[src/rtl/scroll_shift_register.sv]
// Shift/rotate register with a prescaled step rate, a bounce mode that sweeps a
// WIN-bit display window back and forth, and position/direction tracking.
module scroll_shift_register #(
   parameter int WIDTH = 16,
   parameter int WIN   = 7,
   parameter int DIV   = 4
) (
   input  logic                     clk,
   input  logic                     rst_n,
   input  logic                     en,
   input  logic [2:0]               mode,
   input  logic                     ser_in,
   input  logic [WIDTH-1:0]         load_data,
   output logic [WIDTH-1:0]         data_q,
   output logic [WIN-1:0]           win_out,
   output logic [$clog2(WIDTH)-1:0] pos,
   output logic                     dir,
   output logic                     step,
   output logic                     wrap,
   output logic                     turn
);

   localparam int POS_W = $clog2(WIDTH);
   localparam int CNT_W = (DIV > 1) ? $clog2(DIV) : 1;

   localparam logic [POS_W-1:0] POS_MAX   = POS_W'(WIDTH - 1);
   localparam logic [POS_W-1:0] POS_TOP   = POS_W'(WIDTH - WIN);
   localparam logic [CNT_W-1:0] PRESC_MAX = CNT_W'(DIV - 1);

   localparam logic [2:0] M_HOLD   = 3'b000;
   localparam logic [2:0] M_LOAD   = 3'b001;
   localparam logic [2:0] M_SHL    = 3'b010;
   localparam logic [2:0] M_SHR    = 3'b011;
   localparam logic [2:0] M_ROL    = 3'b100;
   localparam logic [2:0] M_ROR    = 3'b101;
   localparam logic [2:0] M_BOUNCE = 3'b110;
   localparam logic [2:0] M_CLEAR  = 3'b111;

   logic [CNT_W-1:0] presc;
   logic [CNT_W-1:0] presc_nxt;
   logic [WIDTH-1:0] data_nxt;
   logic [POS_W-1:0] pos_nxt;
   logic             dir_nxt;
   logic             step_nxt;
   logic             wrap_nxt;
   logic             turn_nxt;

   logic [POS_W-1:0] pos_inc;
   logic [POS_W-1:0] pos_dec;
   logic [WIDTH-1:0] rol_val;
   logic [WIDTH-1:0] ror_val;
   logic             step_edge;
   logic             bounce_right;

   assign pos_inc   = (pos == POS_MAX) ? '0 : pos + 1'b1;
   assign pos_dec   = (pos == '0) ? POS_MAX : pos - 1'b1;
   assign rol_val   = {data_q[WIDTH-2:0], data_q[WIDTH-1]};
   assign ror_val   = {data_q[0], data_q[WIDTH-1:1]};
   assign step_edge = (presc == PRESC_MAX);

   // Moving right from pos 0 would wrap, and sitting past the top end must head
   // back down, so both override the stored direction.
   assign bounce_right = (pos != '0) && (dir || (pos >= POS_TOP));

   always_comb begin
      presc_nxt = presc;
      data_nxt  = data_q;
      pos_nxt   = pos;
      dir_nxt   = dir;
      step_nxt  = 1'b0;
      wrap_nxt  = 1'b0;
      turn_nxt  = 1'b0;
      if (en) begin
         case (mode)
            M_HOLD: presc_nxt = '0;
            M_LOAD: begin
               presc_nxt = '0;
               data_nxt  = load_data;
               pos_nxt   = '0;
               dir_nxt   = 1'b0;
            end
            M_CLEAR: begin
               presc_nxt = '0;
               data_nxt  = '0;
               pos_nxt   = '0;
               dir_nxt   = 1'b0;
            end
            default: begin
               presc_nxt = step_edge ? '0 : presc + 1'b1;
               if (step_edge) begin
                  case (mode)
                     M_SHL: begin
                        data_nxt = {data_q[WIDTH-2:0], ser_in};
                        step_nxt = 1'b1;
                     end
                     M_SHR: begin
                        data_nxt = {ser_in, data_q[WIDTH-1:1]};
                        step_nxt = 1'b1;
                     end
                     M_ROL: begin
                        data_nxt = rol_val;
                        pos_nxt  = pos_inc;
                        wrap_nxt = (pos == POS_MAX);
                        step_nxt = 1'b1;
                     end
                     M_ROR: begin
                        data_nxt = ror_val;
                        pos_nxt  = pos_dec;
                        wrap_nxt = (pos == '0);
                        step_nxt = 1'b1;
                     end
                     M_BOUNCE: begin
                        if (WIN < WIDTH) begin
                           step_nxt = 1'b1;
                           if (bounce_right) begin
                              data_nxt = ror_val;
                              pos_nxt  = pos_dec;
                              dir_nxt  = 1'b1;
                              if (pos_dec == '0) begin
                                 dir_nxt  = 1'b0;
                                 turn_nxt = 1'b1;
                              end
                           end else begin
                              data_nxt = rol_val;
                              pos_nxt  = pos_inc;
                              dir_nxt  = 1'b0;
                              if (pos_inc == POS_TOP) begin
                                 dir_nxt  = 1'b1;
                                 turn_nxt = 1'b1;
                              end
                           end
                        end
                     end
                     default: ;
                  endcase
               end
            end
         endcase
      end
   end

   always_ff @(posedge clk or negedge rst_n) begin
      if (!rst_n) begin
         presc  <= '0;
         data_q <= '0;
         pos    <= '0;
         dir    <= 1'b0;
         step   <= 1'b0;
         wrap   <= 1'b0;
         turn   <= 1'b0;
      end else begin
         presc  <= presc_nxt;
         data_q <= data_nxt;
         pos    <= pos_nxt;
         dir    <= dir_nxt;
         step   <= step_nxt;
         wrap   <= wrap_nxt;
         turn   <= turn_nxt;
      end
   end

   assign win_out = data_q[WIDTH-1 -: WIN];

endmodule
[config.mk]
export PLATFORM = ihp-sg13g2
export DESIGN_NAME = scroll_shift_register
export DESIGN_NICKNAME = d
export VERILOG_FILES = /design/src/rtl/scroll_shift_register.sv
export SDC_FILE = /design/constraint.sdc
export NUM_CORES = 1
export LEC_CHECK = 0
export ABC_CLOCK_PERIOD_IN_PS = 1430
export BUFFER_PORTS_ARGS = -buffer_cell sg13g2_buf_4
export CAP_MARGIN = 0
export CORE_AREA = 20 20 99 102
export CTS_BUF_LIST = sg13g2_buf_4 sg13g2_buf_8
export DETAILED_ROUTE_END_ITERATION = 16
export DIE_AREA = 0 0 119 122
export PLACE_DENSITY = 0.87
export SLEW_MARGIN = 20
export SYNTH_ARGS = -nofsm -noshare
export SYNTH_HDL_FRONTEND = slang
export SYNTH_SLANG_ARGS = --single-unit
[constraint.sdc]
create_clock -name clk -period 1.43 [get_ports clk]
set_input_delay 0.0715 -clock clk [delete_from_list [all_inputs] [get_ports clk]]
set_output_delay 0.0715 -clock clk [all_outputs]
set_load 0.02 [all_outputs]
Word level (Yosys, flattened, before mapping) --
Index checks and enable logic that the tools add are counted.
Storage, ports and cells: bits in registers 26, logic and storage cells 71
Operators by class: add/subtract/negate cells 3, magnitude comparators 1, equality and inequality tests 10, multiplexer cells 32, bitwise gates (word level) 1, reductions and logical operators 17
Operators with widths (number):
- 16-bit case mux with 5 select lines | 1
- 16-bit case mux with 3 select lines | 1
- 16-bit two-way mux | 2
- 1-bit two-way mux | 18
- 4-bit two-way mux | 4
- 3-bit == test, second input constant | 4
- 4-bit case mux with 3 select lines | 1
- 4-bit AND reduction | 3
- 4-bit == test, second input constant | 2
- 4-bit logical NOT | 2
- 4-bit case mux with 2 select lines | 1
- 4-bit nonzero test | 2
- 7-bit nonzero test | 1
- 3-bit by 2-bit == test with 1-bit output, second input constant | 2
- 5-bit OR reduction | 1
- 4-bit by 1-bit adder with 4-bit output, second input constant | 1
- 4-bit greater-or-equal comparator, second input constant | 1
- 2-bit two-way mux | 2
- 1-bit case mux with 2 select lines | 2
- 2-bit nonzero test | 2
- 4-bit by 1-bit subtractor with 4-bit output, second input constant | 1
- 3-bit by 1-bit == test with 1-bit output, second input constant | 1
- 3-bit logical NOT | 1
- 3-bit nonzero test | 1
- other kinds (7) | 7

Longest topological paths before layout --
Gate-level depths: netlist (run 1).
depth in word-level cells 9, depth in mapped cells 9

Worst setup path after synthesis (run 1) --
No wires, ideal clock.
kind reg2reg, start register pos[0], end register data_q[10], library setup time 0.126 ns, arrival 1.198 ns, required time 1.304 ns, setup slack 0.105 ns, cell stages (with the launch flop) 9, buffers on the path 3, clock period less this slack 1.325 ns, cells stage by stage dfrbpq_1 > buf_16 > nor3_2 > o21ai_1 > a21o_1 > buf_4 > buf_16 > a221oi_1 > o21ai_1
On the way: cells in the longest elaborated chain, start to end 7, elaborated cells on any way between the ends 8, classes of those cells 1 x order compare; 4 x mux; 3 x reduce/logical
RTL lines:
- from (decl) | RTL line 16 | output logic [$clog2(WIDTH)-1:0] pos,
- from (signal assigned) | RTL line 154 | pos <= pos_nxt;
- 4-bit greater-or-equal comparator | RTL line 63 | assign bounce_right = (pos != '0) && (dir || (pos >= POS_TOP));
- 1-bit logical OR | RTL line 63
- 1-bit logical AND * | RTL line 63
- 16-bit two-way mux * | RTL line 115 | if (bounce_right) begin
- 16-bit case mux with 5 select lines * | RTL line 91 | case (mode)
- 16-bit two-way mux * | RTL line 90 | if (step_edge) begin
- 16-bit case mux with 3 select lines * | RTL line 74 | case (mode)
- to (signal assigned) | RTL line 153 | data_q <= data_nxt;
- to (decl) | RTL line 14 | output logic [WIDTH-1:0] data_q,
Mark *: on every way between the ends. The rest lies on a longest branch, timed or not. The select of a mux whose other input is x is not followed. A chain may end at the register's enable or synchronous reset.

Worst setup path in the final report (run 1) --
start register pos[2], end register pos[2]
On the way: cells in the longest elaborated chain, start to end 7, elaborated cells on any way between the ends 14, classes of those cells 2 x add/sub; 1 x order compare; 1 x eq/ne; 6 x mux; 4 x reduce/logical
RTL lines (RTL line):
- 4-bit greater-or-equal comparator | 63
- 1-bit logical OR | 63
- 1-bit logical AND | 63
- 4-bit two-way mux | 115
- 4-bit case mux with 3 select lines * | 91
- 4-bit two-way mux * | 90
- 4-bit case mux with 2 select lines * | 74
Marked as above.

==> summary.md, run 1 <==
| Metric | Value |
|---|---|
| Layout Cells excl Fill | between 200 and 300 |
| Number of diodes | 0 |
| Leakage dissipation | ~0.14 uW |
| Antenna violations before repair | 0 |
| Worst setup timing slack at the placement stage | between 80 and 90 ps |
| Die H | ~120 um |
| CTS sink cnt | 26 |
| R2R setup slack | between 150 and 200 ps |
| Clock-pin slew on the worst setup and hold paths | approximately 50 ps |
| Antenna Nets Post-Route | 0 |
| Cell types occupying the most area after synthesis | sg13g2_dfrbpq_1 38%, sg13g2_a221oi_1 7.9%, sg13g2_o21ai_1 7.7% |
| Synth Instances | ~230 |
| CTS tree | built |
| Ports | 54 |
| Max-Slew Margin vs Limit | a little under nine tenths |
| Worst-path maximum fanout | 6 |
| Leading cell type in the layout, fill and taps excluded | sg13g2_buf_4 |
| Power density over the cells | 737.2 nW/um^2 |
| PortBufs | 53 |
| Final Critical Period | 1274 ps |
| Layout cell share with drive strength beyond 1 | 21.74% |
| Share of the clock period used by the worst path after layout | between 80% and 90% |
| Number of max-fanout violations in the final report | 0 |
| Switching power | 970.8 uW |
| NumNets Final | between 300 and 400 |
| Sequential fraction of design power | roughly 51% |
| Hold violation count in the final report | 0 |
| Effective utilization at floorplan | between 50% and 60% |
| Tot Pwr | ~3000 uW |
| VDD IR-drop max | about 0.0085 V |
| RSZ-0062 raised after global routing | no |
| MaxCap Viol Count | 0 |
| Final clock skew | 7.137 ps |
| Standard-cell rows | 20 |
| DP HPWL | between 5000 and 6000 um |
| Post-Syn Nets | about 250 |
| Width of the die | 119 um |
| Relative contribution of the clock network to total power | 9.6% |
| DRT iter0 DRCs | approximately 140 |
| Root Buffer Master | sg13g2_buf_4 |
| Detailed Routing Iterations Pass 1 | 4 |
| Post-synthesis instance area | around 3300 um^2 |
| Synth cell types | 31 |
| Required arrival time at the worst endpoint | 1510 ps |
| Number of remaining DRC errors | 0 |
| Fraction of power consumed by combinational cells | slightly below 40% |
| Worst setup SP type | register |
| Run status | finished clean |
| Later-pin clock latency in the skew report | approximately 200 ps |
| Kind of path behind the tightest hold check | in2reg |
| R2R cell count | 6 |
| Overall overflow remaining after global route | 0 |
| Worst flop-to-flop path endpoint | pos[2] |
| Via density | between 6 and 7 |
| Vias in the first global route | approximately 1900 |
| Sequential element share of the synthesized area | roughly two fifths |
| Flops & latches, synth | 26 |
| Largest area contributor in the synthesized netlist | sg13g2_dfrbpq_1 |
| Synth Area per Inst | 14.34 um^2 |
| Detail-routed net length per standard cell | roughly 24 um |
| Core Box Area | 5951 um^2 |
| Fmax | around 780 MHz |
| Area share of the leading cell type in the synthesized netlist | 38.45% |
| Count of placed standard cells including taps | 289 |
| Source of the worst register-to-register timing path | pos[2] |
| Maximum number of pins on one net before global-route repair | 9 |
| Buffer levels on the longest clock path | 2 |
| Number of max-slew violations in the final report | 0 |
| Primary FF master, synth | sg13g2_dfrbpq_1 |
| Routability Congestion | slightly above 0.5 |
| CTS H-tree lvls | 2 |
| Post-layout worst setup margin | roughly 160 ps |
| Critical Path Source | pos[2] |
| Number of CTS-inserted buffers | 5 |
| Number of warnings printed during yosys synthesis | 1 |
| Commonest non-fill, non-tap cells in the layout | 58 x sg13g2_buf_4, 33 x sg13g2_buf_1, 28 x sg13g2_o21ai_1 |
| Total negative setup slack | 0 ps |
| Post-CTS Hold Buffers | 0 |
| Internal power | approximately 2100 uW |
| Via count of the routed design | between 1500 and 2000 |
| Tap cell instance count | 0 |
| Net switching share of the total power | between 30% and 40% |
| Arrival time at the worst endpoint | around 1400 ps |
| Global-route wire length before repair | around 12000 um |
| Wire length after detailed routing | between 7000 and 8000 um |
| Critical Setup Path Class | reg2reg |
| Overall Global Routing Usage | roughly 7% |
| Setup-violating endpoint count in the final report | 0 |
| Worst-margin pin slew | about 350 ps |
| Layout overhead on the synthesized area | 24.04% |
| Crit end category | register |
| End point of the critical path | pos[2] |
| Die footprint | approximately 15000 um^2 |
sequential cells by signal (all words and copies together) (netlist names):
register,flops
dir,1
turn,1
presc,2
step,1
data_q,16
wrap,1
pos,4
layer usage:
| layer | global-route usage (%) | share of wire (%) | routed length, um | vias to the layer above |
|---|---|---|---|---|
| Metal1 | - | - | - | 979 |
| Metal2 | 18.33 | 52 | 3747 | 863 |
| Metal3 | 11.03 | 45 | 3250 | 37 |
| Metal4 | 0 | 2.6 | 189 | 0 |
| Metal5 | 0 | 0 | 0 | - |
worst min path at each step:
| stage | start | endpoint | slack [ps] | cells after the start |
|---|---|---|---|---|
| after floorplan | rst_n | data_q[0] | 170 | 0 |
| after global placement | en | turn | 260 | 3 |
| after detailed placement | rst_n | presc[1] | 270 | 1 |
| after CTS | rst_n | presc[1] | 60 | 1 |
| after global routing | rst_n | presc[1] | 60 | 1 |
| final | en | turn | 60 | 3 |
final cells by class:
class | count | area [um^2]
Clock buffer | 5 | 72.58
Clock inverter | 2 | 10.89
Fill cell | 311 | 1842
Inverter | 5 | 27.22
Multi-Input combinational cell | 172 | 1689
Sequential cell | 26 | 1274
Timing Repair Buffer | 89 | 1036
timing repair:
action | 4_1_cts | 5_1_grt
resized for setup | 0 | 1
hold endpoints to repair | 0 | 0
setup buffers | 0 | 3
endpoints found under the setup margin | 0 | 8
per-stage QoR:
stage	instance area (um^2)	util [%]	hold slack [ps]
final	4110	69.05	64.98
after global routing	4110	69.05	57.85
after CTS	4081	68.57	59.56
after global placement	3997	67.16	263.1
after detailed placement	3997	67.16	267.8
after floorplan	3313	-	168.5
worst max-delay path: stages (launching register included):
cell,delay (ps)
sg13g2_dfrbpq_1,200
sg13g2_buf_1,150
sg13g2_nor4_1,80
sg13g2_a221oi_1,310
sg13g2_mux2_1,240
sg13g2_xor2_1,100
sg13g2_and2_1,80
logic make-up (layout without fill, tap and decap cells):
logic type,count (synthesis),count (layout),synth area share (%)
buf+inv,33,101,10.74
flops,26,26,38.45
simple gates,88,88,22.18
xor+xnor,3,3,1.315
mux,4,4,2.246
compound gates,77,77,25.07
cell usage after synthesis (3+ instances only):
master / n
sg13g2_dfrbpq_1: 26
sg13g2_mux2_1: 3
sg13g2_nor3_1: 4
sg13g2_nand2_1: 26
sg13g2_buf_2: 5
sg13g2_a22oi_1: 15
sg13g2_and2_1: 7
sg13g2_nor2b_1: 7
sg13g2_inv_1: 5
sg13g2_nand3_1: 5
sg13g2_a221oi_1: 18
sg13g2_o21ai_1: 28
sg13g2_a21oi_1: 14
sg13g2_nor2_1: 26
sg13g2_buf_1: 18
power groups by stage:
stage | Clock, uW | Sequential [uW] | Combinational [uW]
floorplan | 0 | 1650 | 579
global placement | 0 | 1570 | 1160
detailed placement | 0 | 1570 | 1190
CTS | 298 | 1560 | 1190
global route | 321 | 1590 | 1290
finish | 290 | 1560 | 1180
Note: power is estimated with default switching activity, not from simulation.
==> run 2: changes to the inputs <==
--- a/config.mk
+++ b/config.mk
@@ -8,11 +8,10 @@
 export ABC_CLOCK_PERIOD_IN_PS = 1430
 export BUFFER_PORTS_ARGS = -buffer_cell sg13g2_buf_4
 export CAP_MARGIN = 0
-export CORE_AREA = 20 20 99 102
-export CTS_BUF_LIST = sg13g2_buf_4 sg13g2_buf_8
+export CORE_AREA = 20 20 100 103
 export DETAILED_ROUTE_END_ITERATION = 16
-export DIE_AREA = 0 0 119 122
-export PLACE_DENSITY = 0.87
+export DIE_AREA = 0 0 120 123
+export PLACE_DENSITY_LB_ADDON = 0.05
 export SLEW_MARGIN = 20
 export SYNTH_ARGS = -nofsm -noshare
 export SYNTH_HDL_FRONTEND = slang
==> run 2 against run 1 <==
Sequential share of layout area up 0.19 points. Clock-buffer cell count unchanged. Sequential power about the same. Via count down 3.2%. Clock skew up 3.2 ps. Flip-flop and latch count unchanged. Setup slack better by 31 ps. Combinational power about the same. Non-clock buffer count down 4. Global-route usage about the same. Critical endpoint is now data_q[6]. Largest cell class unchanged. Largest power group unchanged.
==> summary.md, run 2 (same netlist as run 1, synthesis figures left out) <==
| Metric | Value |
|---|---|
| Leakage dissipation | 0.1630 uW (+16%) |
| Worst flop-to-flop path endpoint | data_q[6] |
| Total negative setup slack | 0 ps (unchanged) |
| Global-route wire length before repair | 11960 um (+3.1%) |
| Resized Gates After CTS | 0 (unchanged) |
| Number of diodes | 0 (unchanged) |
| Detailed Routing Iterations Pass 1 | 4 (unchanged) |
| Buffer levels on the longest clock path | 2 (unchanged) |
| Number of max-slew violations in the final report | 0 (unchanged) |
| Power density over the cells | 739.1 nW/um^2 (+0.26%) |
| Final Core Density | 64.57% (-4.5 points) |
| Share of the clock period used by the worst path after layout | 86.95% (-2.1 points) |
| Source of the worst register-to-register timing path | pos[2] |
| Detail-routed net length per standard cell | 24.92 um (+3.6%) |
| DP HPWL | 5935 um (+2.6%) |
| Overall overflow remaining after global route | 0 (unchanged) |
| Vias in the first global route | 1933 (+1.5%) |
| Via density | 6.166 (-1.9%) |
| CTS tree | built |
| Overall Global Routing Usage | 7.107% (+0.030 points) |
| Flip-flop count of the largest register after layout | 16 (unchanged) |
| Leading cell type in the layout, fill and taps excluded | sg13g2_buf_4 |
| Antenna Nets Post-Route | 0 (unchanged) |
| Fmax | 804.3 MHz (+2.5%) |
| Number of CTS-inserted buffers | 5 (unchanged) |
| Final clock skew | 10.37 ps (+3.231 ps) |
| Worst-margin pin slew | 367.8 ps (+21.74 ps) |
| NumNets Final | 318 (-1.2%) |
| Kind of path behind the tightest hold check | in2async |
| CTS sink cnt | 26 (unchanged) |
| End point of the critical path | data_q[6] |
| Clock-pin slew on the worst setup and hold paths | 60 ps (about the same) |
| Tap cell instance count | 0 (unchanged) |
| Effective utilization at floorplan | 52.38% (-3.3 points) |
| Antenna violations before repair | 0 (unchanged) |
| Later-pin clock latency in the skew report | 200 ps (about the same) |
| Width of the die | 120 um (+0.84%) |
| Wire length after detailed routing | 7350 um (+2.3%) |
| DRT iter0 DRCs | 144 (+4.3%) |
| Hold violation count in the final report | 0 (unchanged) |
| Number of remaining DRC errors | 0 (unchanged) |
| Worst setup SP type | register |
| Routability Congestion | 0.5101 (-1.8%) |
| Post-CTS Hold Buffers | 0 (unchanged) |
| Tot Pwr | 3019 uW (-0.36%) |
| Ports | 54 (unchanged) |
| Final Critical Period | 1243 ps (-30.64 ps) |
| # fillers | 357 (+15%) |
| R2R setup slack | 190 ps (+30 ps) |
| PortBufs | 53 (unchanged) |
| Max-Slew Margin vs Limit | 85.33% (-0.87 points) |
| Worst-path maximum fanout | 8 (+2) |
| Required arrival time at the worst endpoint | 1500 ps (about the same) |
| Layout cell share with drive strength beyond 1 | 21.36% (-0.38 points) |
| Crit end category | register |
| RSZ-0062 raised after global routing | no |
| Registers with the most flip-flops | data_q x16, pos x4, presc x2 |
| Critical Setup Path Class | reg2reg |
| VDD IR-drop max | 0.008812 V (+4.3%) |
| Standard-cell rows | 21 (+5.0%) |
| Root Buffer Master | sg13g2_buf_4 |
| Top reg by flops | data_q |
| Critical Path Source | pos[2] |
| Die H | 123 um (+0.82%) |
| CTS H-tree lvls | 2 (unchanged) |
| Commonest non-fill, non-tap cells in the layout | 60 x sg13g2_buf_4, 30 x sg13g2_buf_1, 28 x sg13g2_o21ai_1 |
| Post-CTS Setup Inserts | 0 (unchanged) |
| MaxCap Viol Count | 0 (unchanged) |
| R2R cell count | 6 (unchanged) |
| Layout overhead on the synthesized area | 23.27% |
| Core Box Area | 6325 um^2 (+6.3%) |
| Run status | finished clean |
| Die footprint | 14760 um^2 (+1.7%) |
| Number of max-fanout violations in the final report | 0 (unchanged) |
| Arrival time at the worst endpoint | 1310 ps (-50 ps) |
| Maximum number of pins on one net before global-route repair | 9 (unchanged) |
| Setup-violating endpoint count in the final report | 0 (unchanged) |
| Via count of the routed design | 1819 (-3.2%) |
run 2: worst min-delay path by stage:
stage	startpoint	to	slack [ps]	depth (start not counted)
floorplan	rst_n	data_q[0]	170	0
global placement	rst_n	data_q[3]	280	1
detailed placement	rst_n	data_q[3]	270	1
CTS	rst_n	data_q[3]	70	1
global route	rst_n	data_q[2]	60	1
finish	rst_n	data_q[3]	80	1
run 2: metrics by stage:
step	instance area (um^2)	hold WS (ps)	setup slack (ps)	cells
2_1_floorplan	3313	168.5	105.3	231
3_3_place_gp	4001	276.5	221.1	288
3_5_place_dp	4001	273.8	203.1	288
4_1_cts	4084	67.83	173.3	295
5_1_grt	4084	62.53	51.98	295
6_report	4084	76.22	186.6	295
run 2: where the power goes:
group	total (uW)	internal [uW]	switching, uW
clock network	296	134	162
logic	1150	576	572
registers	1580	1340	232
run 2: layer usage:
| metal | GRT usage (%) | routed length, um | vias to the layer above |
|---|---|---|---|
| Metal1 | - | - | 977 |
| Metal2 | 17.59 | 3872 | 816 |
| Metal3 | 11.47 | 3328 | 23 |
| Metal4 | 0 | 124 | 3 |
| Metal5 | 0 | 24 | - |
run 2: worst max-delay path, stage by stage, from the launching register on:
cell             delay (ps)
sg13g2_dfrbpq_1         270
sg13g2_nor3_2            80
sg13g2_o21ai_1          180
sg13g2_a21o_1           180
sg13g2_buf_1            170
sg13g2_a221oi_1         130
sg13g2_o21ai_1          100
run 2: final cells by class:
| class | count | area [um^2] | share of cell area (%) |
|---|---|---|---|
| inverters | 5 | 27.22 | 0.6664 |
| clock inverters | 2 | 10.89 | 0.2665 |
| flip-flops and latches | 26 | 1274 | 31.19 |
| clock buffers | 5 | 72.58 | 1.777 |
| repair buffers | 85 | 1016 | 24.88 |
| multi-input cells | 172 | 1684 | 41.23 |
==> run 3: changes to the inputs <==
--- a/config.mk
+++ b/config.mk
@@ -5,12 +5,13 @@
 export SDC_FILE = /design/constraint.sdc
 export NUM_CORES = 1
 export LEC_CHECK = 0
+export ABC_AREA = 1
 export ABC_CLOCK_PERIOD_IN_PS = 1430
 export BUFFER_PORTS_ARGS = -buffer_cell sg13g2_buf_4
 export CAP_MARGIN = 0
-export CORE_AREA = 20 20 100 103
+export CORE_AREA = 20 20 97 100
 export DETAILED_ROUTE_END_ITERATION = 16
-export DIE_AREA = 0 0 120 123
+export DIE_AREA = 0 0 117 120
 export PLACE_DENSITY_LB_ADDON = 0.05
 export SLEW_MARGIN = 20
 export SYNTH_ARGS = -nofsm -noshare
==> run 3 against run 2 <==
Non-clock buffer count shrank 10. First-iteration DRC count is 51% lower. Synthesized cell count decreased by 1.7%. Clock power about the same. Highest routed layer is now Metal4.
==> summary.md, run 3 <==
| Metric | Value |
|---|---|
| DRT iter0 DRCs | 70 (-51%) |
| Worst setup SP type | register |
| Post-Syn Nets | 250 (-1.6%) |
| Via count of the routed design | 1673 (-8.0%) |
| DR WL Metal3 | 3172 um (-4.7%) |
| Effective utilization at floorplan | 51.69% (-0.69 points) |
| Most frequently used cell type in the post-synthesis netlist | sg13g2_a21oi_1 |
| Flops & latches, synth | 26 (unchanged) |
| Crit end category | register |
| Routability Congestion | 0.5224 (+2.4%) |
| Layout overhead on the synthesized area | 29.26% |
| Cell types occupying the most area after synthesis | sg13g2_dfrbpq_1 42%, sg13g2_a21oi_1 13%, sg13g2_nor2_1 8.7% |
| PortBufs | 53 (unchanged) |
| Required arrival time at the worst endpoint | 1500 ps (about the same) |
| Area share of the leading cell type in the synthesized netlist | 42.44% (+4.0 points) |
| VDD IR-drop max | 0.005140 V (-42%) |
| Number of diodes | 0 (unchanged) |
| Number of warnings printed during yosys synthesis | 1 (unchanged) |
| Overall overflow remaining after global route | 0 (unchanged) |
| CTS H-tree lvls | 2 (unchanged) |
| Antenna violations before repair | 0 (unchanged) |
| Die H | 120 um (-2.4%) |
| Wire length after detailed routing | 6792 um (-7.6%) |
| Later-pin clock latency in the skew report | 200 ps (about the same) |
| Antenna Nets Post-Route | 0 (unchanged) |
| Clock-pin slew on the worst setup and hold paths | 50 ps (about the same) |
| # fillers | 315 (-12%) |
| Post-layout worst setup margin | 155.3 ps (-31.26 ps) |
| Root Buffer Master | sg13g2_buf_4 |
| Worst-margin pin slew | 507.9 ps (+140.1 ps) |
| Arrival time at the worst endpoint | 1350 ps (+40 ps) |
| Final non-filler cell area | 3879 um^2 (-5.0%) |
| Flip-flop count of the largest register after layout | 16 (unchanged) |
| Number of max-fanout violations in the final report | 0 (unchanged) |
| Slowest stage delay, CP | 220 ps (-50 ps) |
| Metal2 Wirelength | 3468 um (-10%) |
| Primary FF master, synth | sg13g2_dfrbpq_1 |
| Power density over the cells | 722.9 nW/um^2 (-2.2%) |
| Top reg by flops | data_q |
| Leakage dissipation | 0.1431 uW (-12%) |
| Post-synthesis instance area | 3001 um^2 (-9.4%) |
| Setup-violating endpoint count in the final report | 0 (unchanged) |
| MaxCap Viol Count | 0 (unchanged) |
| Core Box Area | 5806 um^2 (-8.2%) |
| Synth cell types | 23 (-26%) |
| Standard-cell rows | 20 (-4.8%) |
| Width of the die | 117 um (-2.5%) |
| Overall Global Routing Usage | 6.870% (-0.24 points) |
| Post-CTS Hold Buffers | 0 (unchanged) |
| Vias in the first global route | 1677 (-13%) |
| Max-Slew Margin vs Limit | 79.74% (-5.6 points) |
| Placed Area | 3783 um^2 (-5.4%) |
| Via density | 5.710 (-7.4%) |
| Detailed Routing Iterations Pass 1 | 4 (unchanged) |
| Critical path, cell by cell | nor2_2 -> nand2_1 -> nor2_1 -> inv_1 -> nand3_1 -> nand3_1 -> buf_2 -> a21oi_1 -> nand2b_1 -> a21oi_1 |
| Synth Area per Inst | 13.22 um^2 (-7.8%) |
| Kind of path behind the tightest hold check | in2async |
| Detail-routed net length per standard cell | 23.18 um (-7.0%) |
| Worst-path maximum fanout | 8 (unchanged) |
| Top cells by count, synth | 44 x sg13g2_a21oi_1, 36 x sg13g2_nor2_1, 26 x sg13g2_dfrbpq_1 |
| Layout cell share with drive strength beyond 1 | 23.55% (+2.2 points) |
| Leading cell type in the layout, fill and taps excluded | sg13g2_buf_4 |
| Tot Pwr | 2804 uW (-7.1%) |
| Commonest non-fill, non-tap cells in the layout | 58 x sg13g2_buf_4, 44 x sg13g2_a21oi_1, 35 x sg13g2_nor2_1 |
| CTS sink cnt | 26 (unchanged) |
| Buffer levels on the longest clock path | 2 (unchanged) |
| Tap cell instance count | 0 (unchanged) |
| Share of the clock period used by the worst path after layout | 89.14% (+2.2 points) |
| Critical Path Source | pos[1] |
| Synth Instances | 227 (-1.7%) |
| Maximum number of pins on one net before global-route repair | 9 (unchanged) |
| Number of max-slew violations in the final report | 0 (unchanged) |
| Global-route wire length before repair | 10800 um (-9.7%) |
| Final clock skew | 6.278 ps (-4.090 ps) |
| Number of CTS-inserted buffers | 5 (unchanged) |
| Die footprint | 14040 um^2 (-4.9%) |
| Minimum hold slack | 77.46 ps (+1.237 ps) |
| Cell with the largest stage delay on the worst path | sg13g2_dfrbpq_2 |
| Register area | 1276 um^2 (+0.14%) |
| CTS tree | built |
| DP HPWL | 5583 um (-5.9%) |
| Largest area contributor in the synthesized netlist | sg13g2_dfrbpq_1 |
| Worst setup timing slack at the placement stage | 85.44 ps (-117.7 ps) |
| Multi-input logic area | 1439 um^2 (-15%) |
| Critical Setup Path Class | reg2reg |
| NumNets Final | 316 (-0.63%) |
| Metal4 Wirelength | 150 um (+21%) |
| Ports | 54 (unchanged) |
| Final Critical Period | 1275 ps (+31.26 ps) |
| Run status | finished clean |
| CP delay by family, top | simple AND/OR/NAND/NOR gates |
| Number of remaining DRC errors | 0 (unchanged) |
| Registers with the most flip-flops | data_q x16, pos x4, presc x2 |
| Hold violation count in the final report | 0 (unchanged) |
| Fmax | 784.5 MHz (-2.5%) |
| Crit path buffers/inverters | 2 (+1) |
| Source of the worst register-to-register timing path | pos[1] |
| Sequential element share of the synthesized area | 42.44% (+4.0 points) |
run 3: layer usage:
layer   share of wire, %  up-vias  GRT usage (%)
Metal4               2.2        0              0
Metal3                47       24          10.99
Metal1                 -      904              -
Metal5                 0        -              0
Metal2                51      745          17.40
run 3: cell families after synthesis:
group,Yosys count,synth area share (%)
xor gates and xnor gates,4,1.935
DFF,26,42.44
and+or+nand+nor,102,28.42
AOI/OAI and AO/OA,57,17.47
buffers and inverters,38,9.734
run 3: layout make-up:
| type | instances | area share, % |
|---|---|---|
| clock buffers | 5 | 1.871 |
| clock inverters | 2 | 0.2806 |
| inverters | 22 | 3.368 |
| multi-input cells | 163 | 37.09 |
| flip-flops and latches | 26 | 32.88 |
| repair buffers | 75 | 24.51 |
run 3: per-stage QoR:
stage               instances  utilization, %    TNS, ps
floorplan                 227               -          0
global placement          286           65.16          0
detailed placement        286           65.16          0
CTS                       293           66.59          0
global route              293           66.81  -0.008993
finish                    293           66.81          0
run 3: report_power, final:
part	total, uW	internal (uW)	switching [uW]
Sequential	1420	1270	148
Clock	296	134	162
Combinational	1090	528	561
run 3: repair_timing:
action                     CTS  global route
resized for setup            0             6
setup buffers                0             0
setup endpoints to repair    0            17
run 3: path summary, 6_finish.rpt:
kind	endpoint	slack [ps]	cells past startpoint
max reg2reg	data_q[2]	160	10
max in group asynchronous	presc[0]	1060	2
max	data_q[2]	160	10
min reg2reg	presc[1]	300	2
min	data_q[3]	80	1
min in group clk	data_q[10]	80	3
run 3: worst register-to-register path, stage by stage (launching register included):
cell	delay [ps]
sg13g2_dfrbpq_2	220
sg13g2_nor2_2	90
sg13g2_nand2_1	80
sg13g2_nor2_1	90
sg13g2_inv_1	80
sg13g2_nand3_1	80
sg13g2_nand3_1	130
sg13g2_buf_2	150
sg13g2_a21oi_1	80
sg13g2_nand2b_1	70
sg13g2_a21oi_1	80
